===== src/rtl/bcd2bin_seq.sv =====
// Sequential BCD-to-binary converter (reverse double-dabble), one result bit per clock.
// Optional macro BCD2BIN_RANGE_CHECK_EN builds the invalid-digit / overflow error flag.
module bcd2bin_seq #(
   parameter int width  = 6,
   parameter int digits = 2
) (
   input  logic                  clk,
   input  logic                  reset,
   input  logic                  start,
   input  logic [digits*4-1:0]   bcd,
   output logic [width-1:0]      bin,
   output logic                  busy,
   output logic                  done,
   output logic                  err
);

   localparam int bcd_width = digits * 4;
   localparam int cnt_w     = $clog2(width + 1);

   typedef enum logic [1:0] {IDLE, SHIFT, DONE} state_t;

   state_t                 state_q, state_d;
   logic [bcd_width-1:0]   sr_bcd_q, sr_bcd_d;
   logic [width-1:0]       sr_bin_q, sr_bin_d;
   logic [cnt_w-1:0]       cnt_q, cnt_d;
   logic [width-1:0]       bin_q, bin_d;
   logic [bcd_width+width-1:0] cat_shr;
   logic [bcd_width-1:0]   shift_bcd;
   logic [width-1:0]       shift_bin;
   logic                   load;

   // Undo the +3 of forward double-dabble: a digit that reads >= 8 after the shift gets -3.
   function automatic logic [bcd_width-1:0] digit_adjust(input logic [bcd_width-1:0] v);
      logic [bcd_width-1:0] r;
      r = v;
      for (int i = 0; i < digits; i++) begin
         if (v[i*4+3]) r[i*4 +: 4] = v[i*4 +: 4] - 4'd3;
      end
      return r;
   endfunction

`ifdef BCD2BIN_RANGE_CHECK_EN
   logic bad_q, bad_d;
   logic err_q, err_d;

   function automatic logic has_bad_digit(input logic [bcd_width-1:0] v);
      logic r;
      r = 1'b0;
      for (int i = 0; i < digits; i++) begin
         if (v[i*4 +: 4] > 4'd9) r = 1'b1;
      end
      return r;
   endfunction
`endif

   always_comb begin
      cat_shr   = {sr_bcd_q, sr_bin_q} >> 1;
      shift_bin = cat_shr[width-1:0];
      shift_bcd = digit_adjust(cat_shr[bcd_width+width-1:width]);
   end

   always_comb begin
      state_d  = state_q;
      sr_bcd_d = sr_bcd_q;
      sr_bin_d = sr_bin_q;
      cnt_d    = cnt_q;
      bin_d    = bin_q;
      load     = 1'b0;
`ifdef BCD2BIN_RANGE_CHECK_EN
      bad_d    = bad_q;
      err_d    = err_q;
`endif
      case (state_q)
         IDLE: begin
            if (start) load = 1'b1;
         end
         SHIFT: begin
            sr_bcd_d = shift_bcd;
            sr_bin_d = shift_bin;
            cnt_d    = cnt_q + cnt_w'(1);
            if (cnt_q == cnt_w'(width - 1)) begin
               bin_d   = shift_bin;
               state_d = DONE;
`ifdef BCD2BIN_RANGE_CHECK_EN
               // Residue left in sr_bcd means the value did not fit in width bits.
               err_d   = bad_q | (shift_bcd != '0);
`endif
            end
         end
         DONE: begin
            if (start) load = 1'b1;
            else       state_d = IDLE;
         end
         default: state_d = IDLE;
      endcase
      if (load) begin
         state_d  = SHIFT;
         sr_bcd_d = bcd;
         sr_bin_d = '0;
         cnt_d    = '0;
`ifdef BCD2BIN_RANGE_CHECK_EN
         bad_d    = has_bad_digit(bcd);
`endif
      end
   end

   always_ff @(posedge clk or posedge reset) begin
      if (reset) begin
         state_q  <= IDLE;
         sr_bcd_q <= '0;
         sr_bin_q <= '0;
         cnt_q    <= '0;
         bin_q    <= '0;
      end else begin
         state_q  <= state_d;
         sr_bcd_q <= sr_bcd_d;
         sr_bin_q <= sr_bin_d;
         cnt_q    <= cnt_d;
         bin_q    <= bin_d;
      end
   end

`ifdef BCD2BIN_RANGE_CHECK_EN
   always_ff @(posedge clk or posedge reset) begin
      if (reset) begin
         bad_q <= 1'b0;
         err_q <= 1'b0;
      end else begin
         bad_q <= bad_d;
         err_q <= err_d;
      end
   end

   assign err = err_q;
`else
   assign err = 1'b0;
`endif

   assign bin  = bin_q;
   assign busy = (state_q == SHIFT);
   assign done = (state_q == DONE);

endmodule

===== config.mk =====
export PLATFORM = ihp-sg13g2
export DESIGN_NAME = bcd2bin_seq
export DESIGN_NICKNAME = d
export VERILOG_FILES = /design/src/rtl/bcd2bin_seq.sv
export SDC_FILE = /design/constraint.sdc
export NUM_CORES = 1
export LEC_CHECK = 0
export BUFFER_PORTS_ARGS = -buffer_cell sg13g2_buf_4
export CAP_MARGIN = 40
export CELL_PAD_IN_SITES_DETAIL_PLACEMENT = 0
export CELL_PAD_IN_SITES_GLOBAL_PLACEMENT = 1
export CORE_UTILIZATION = 48
export CTS_BUF_LIST = sg13g2_buf_16
export CTS_CLUSTER_DIAMETER = 40
export CTS_CLUSTER_SIZE = 8
export DETAILED_ROUTE_END_ITERATION = 8
export PLACE_DENSITY = 0.86
export SYNTH_ARGS = -nofsm -noshare
export SYNTH_HDL_FRONTEND = slang
export SYNTH_SLANG_ARGS = --single-unit
export TNS_END_PERCENT = 5

===== constraint.sdc =====
create_clock -name clk -period 2.7 [get_ports clk]
set_clock_uncertainty 0.05 [all_clocks]
set_input_delay 0.27 -clock clk [delete_from_list [all_inputs] [get_ports clk]]
set_output_delay 0.27 -clock clk [all_outputs]
set_load 0.01 [all_outputs]

After elaboration in Yosys (flattened, before gate mapping). Cells that the tools add are included.

Bits of input ports: 11. Output and inout bits: 9. Word-level logic and storage cells: 31. Bits in registers: 25.

Eq/ne operators: 6. Reduce and logical (&&, ||, !) cells: 5. $add $sub $neg: 2. Multiplexer cells: 13.

Operators with widths (number): two-way mux 8 bit (2); two-way mux 6 bit (2); two-way mux 2 bit (3); two-way mux 3 bit (2); one-hot mux 2 bit (3 select lines) (1); two-way mux 4 bit (1); subtractor 4 x 2 -> 4 bit (second input constant) (1); adder 3 x 1 -> 3 bit (second input constant) (1); equality test 3 bit (second input constant) (1); != test 3 x 1 -> 1 bit (second input constant) (1); != test 3 x 2 -> 1 bit (second input constant) (1); AND reduction 3 bit (1); equality test 2 x 1 -> 1 bit (second input constant) (1); equality test 2 bit (second input constant) (1); zero test 2 bit (1); two-way mux 1 bit (2); != test 2 bit (second input constant) (1); AND reduction 2 bit (1); nonzero test 2 bit (1); OR reduction 2 bit (1).

Depth between registers and ports, before layout.
Depth after elaboration: 5. Depth in mapped cells: 5.

Worst setup path after synthesis. OpenSTA, ideal clock, no wires.

Path kind: input -> register. Start: input start. End: register sr_bcd_q[7]. Stages: 4. Data arrival time: 0.791 ns. Path slack: 1.742 ns. Required time: 2.534 ns. Path through: nor2b_1 buf_1 a22oi_1 inv_1.

Word-level cells in the longest chain between the ends: 3. Elaborated cells on any way between the ends: 4.

RTL lines: from (decl) (RTL line 9) `input logic start,`; two-way mux 1 bit (*) (RTL line 75, 91); two-way mux 1 bit (*); two-way mux 8 bit or nonzero test 2 bit (tied branches); to (signal assigned) (RTL line 116) `sr_bcd_q <= sr_bcd_d;`; to (decl) (RTL line 23) `logic [bcd_width-1:0] sr_bcd_q, sr_bcd_d;`.

Every way passes the cells marked *; elsewhere a longest branch is shown, timed or not. A chain may end at the register's enable or synchronous reset.

Worst setup path in the final report.
Start: register state_q[0]. End: register sr_bin_q[2].

Word-level cells in the longest chain between the ends: 4. Elaborated cells on any way between the ends: 7.

RTL lines: from (decl) (RTL line 22) `state_t state_q, state_d;`; from (signal assigned) (RTL line 115) `state_q <= state_d;`; equality test 2 bit or zero test 2 bit (tied branches) (RTL line 73) `case (state_q)`; OR reduction 2 bit (no line); two-way mux 1 bit; two-way mux 6 bit or nonzero test 2 bit (tied branches); to (signal assigned) (RTL line 117) `sr_bin_q <= sr_bin_d;`; to (decl) (RTL line 24) `logic [width-1:0] sr_bin_q, sr_bin_d;`.

Several ways; a longest one is shown, not always the timed one.

==> flow_summary_export.csv <==
group,metric,value,unit
sta,period_share,48.9,%
detailed_routing,dr.pass1.iters,2,
clocking,h-tree-depth,2,
floorplanning,core,0.00377,sq mm
sta,drv_fanout,0,
floorplanning,die_width,97.8,um
power,finalPower,0.00150,W
floorplanning,dieArea,0.00957,sq mm
detailed_routing,drtIter0Drc,38,
clocking,path_clk_slew,0.02,ns
sta,worst_slew_pin_slew,0.314,ns
floorplanning,io_pins,20,
sta,rsz0062_at_grt,"no",
detailed_routing,wirelength,2930,um
power,p_leak,104,nW
clocking,postCtsSetupRepairBufs,0,
detailed_routing,ant_nets,0,
yosys,synth.avg_cell_area,20.6,sq um
finish,layout.nets,132,
finish,n_antenna_cell,0,
clocking,worstSkewPairLatency,0.13,ns
floorplanning,tapCellCount,0,
global_routing,antenna_found_initial,0,
clocking,clock-root-buffer,"buf_16",
yosys,yosysWarnings,1,
global_routing,first_global_vias,740,
worst_setup_path,arrival,1.29,ns
clocking,cts_tree,"built",
sta,relSlewSlack,87.5,%
finish,multi_input_area,624,sq um
place,dp_hpwl,2320,um
global_routing,grt_pass1_wl,4760,um
finish,final-instance-count-excl-fill,119,
sta,fin_ws,1.38,ns
power,powerDensity,624,mW/mm^2
sta,setup_viol,0,
worst_setup_path,critical_path.endpoint_type,"flop",
detailed_routing,wl_per_cell,24.6,um
yosys,synthCells,92,
worst_setup_path,crit_chain,"nor2b_2 -> buf_1 -> buf_1 -> nor2_2 -> buf_1 -> a22oi_1 -> inv_1",
global_routing,grt_max_degree,9,
place,dp_slack,1.39,ns
global_routing,track_usage,4.79,%
clocking,cts_max_path_buffers,2,
worst_setup_path,cp-start-kind,"flop",
detailed_routing,drc,0,
global_routing,overflow,0,
worst_setup_path,cpPeakStageDelay,0.20,ns
worst_setup_path,cp.required,2.67,ns
sta,period_needed,1.32,ns
status,status,"complete, no violations",
detailed_routing,viasPerCell,5.86,
clocking,hold_buffers,0,
yosys,dominantRegCellSynth,"dfrbpq_1",
worst_setup_path,path_buf_inv,4,
finish,drive_gt1_share,22.7,%
yosys,ys_types,26,
sta,tns,0,ns
clocking,cts-resized-gates,0,
finish,area_growth,27.1,%
power,irDropWorstVdd,0.00507,V
detailed_routing,route.vias.total,697,
floorplanning,fp.dieH,97.8,um
worst_setup_path,critical-path-slowest-cell,"buf_1",
yosys,synth_area_leaders,"dfrbpq_1 62%, mux2_1 9.6%, a22oi_1 4.6%",
worst_setup_path,critical_path_class,"flop to flop",
place,io_buffers,18,
yosys,yosysSeqAreaShare,62.1,%
sta,max_freq,0.757,GHz
yosys,synth_fp_nets,103,
finish,regArea,0.00118,sq mm
clocking,cts_buffers,5,
hold_path,holdCritPathClass,"flop to flop",
worst_setup_path,cp_top_family,"buffers and inverters",
worst_setup_path,cp_common_cell,"buf_1",
finish,fill_cells,187,
yosys,yosys.area.top_type,"dfrbpq_1",
worst_setup_path,cp_max_fo,8,
sta,slew_violations,0,
place,place.gp.congestion,0.492,
floorplanning,start_util,50.2,%
yosys,netlist_area,0.00189,sq mm
sta,finalHoldViolations,0,
floorplanning,row_count,16,
clocking,cts.sinks,24,
place,dp_cells,114,
run,drv_cap,0,
yosys,synth_top_area_share,62.1,%
yosys,ys_ff_latch,24,
-- through the flow --
step | hold slack [ns] | cell area [sq um] | utilization, %
floorplan | 0.216 | 1890 | -
global placement | 0.230 | 2180 | 57.8
detailed placement | 0.231 | 2180 | 57.8
CTS | 0.237 | 2410 | 63.8
global route | 0.255 | 2410 | 63.8
finish | 0.239 | 2410 | 63.8
-- cell usage after synthesis (2+ instances only) --
master / number
o21ai_1: 2
nor2_1: 4
inv_1: 10
nand2_1: 6
a22oi_1: 8
a21oi_1: 3
buf_2: 2
buf_1: 2
xnor2_1: 4
nand3_1: 2
nor2b_1: 2
dfrbpq_1: 24
mux2_1: 10
-- final timing paths --
check | slack (ns) | cells past startpoint | endpoint | startpoint
setup / recovery | 1.38 | 7 | sr_bin_q[2] | state_q[0]
hold / removal | 0.24 | 2 | sr_bcd_q[5] | sr_bcd_q[5]
setup reg to reg | 1.38 | 7 | sr_bin_q[2] | state_q[0]
hold reg to reg | 0.24 | 2 | sr_bcd_q[5] | sr_bcd_q[5]
max in group asynchronous | 1.72 | 4 | sr_bcd_q[4] | reset
min in group asynchronous | 0.34 | 2 | bin[1] | reset
-- logic make-up (layout without fill, tap and decap cells) --
family                    count (synthesis)  count (layout)  share of synthesized area [%]
muxes                                    10              10                           9.58
DFF                                      24              24                           62.1
buffers and inverters                    14              41                           4.60
AOI/OAI and AO/OA                        15              15                           8.41
and+or+nand+nor                          23              23                           11.1
xor gates and xnor gates                  5               5                           3.83
other                                     1               1                          0.383
-- final cells by class --
class | instances | area share (%)
tie cells | 1 | 0.301
inverters | 10 | 2.26
clock buffers | 5 | 9.42
flip-flops and latches | 24 | 48.8
multi-input cells | 53 | 25.9
repair buffers | 26 | 13.3
-- worst reg2reg max path: cells and delay by family (launching register included) --
kind,cells,stage delay (ns)
AO/OA/AOI/OAI,1,0.11
flip-flops,1,0.19
AND/OR/NAND/NOR,2,0.30
buffers and inverters,4,0.56
-- state kept, by name (all words and copies together) (netlist names) --
signal    flops
sr_bin_q      5
cnt_q         3
sr_bcd_q      8
state_q       2
bin           6
-- layer usage --
metal / routed length (um) / share of wire, % / global-route usage [%]
Metal5: 0 / 0 / 0
Metal4: 0 / 0 / 0
Metal3: 1240 / 42 / 7.03
Metal2: 1690 / 58 / 12.9
-- placed cells by master (no fill, tap or decap) --
cell type	netlist	layout
buf_1	2	8
a21o_1	1	1
nand2b_1	1	1
a221oi_1	1	1
and2_1	1	1
a21oi_1	3	3
o21ai_1	2	2
dfrbpq_1	24	24
buf_4	0	18
tielo	1	1
buf_16	0	5
xor2_1	1	1
nand2_1	6	6
nor2b_1	2	2
nand3_1	2	2
inv_1	10	10
nor3_2	1	1
nand4_1	1	1
nand3b_1	1	1
mux2_1	10	10
nor3_1	1	1
nor2b_2	1	1
nand2_2	1	1
nor2_2	1	1
a22oi_1	8	8
nor2_1	4	4
xnor2_1	4	4
-- power by group --
group,total (W),switching [W],internal [W]
logic,0.000354,0.000158,0.000197
clock network,0.000368,0.0000991,0.000269
registers,0.000779,0.0000745,0.000705
Note: power is estimated with default switching activity, not from simulation.
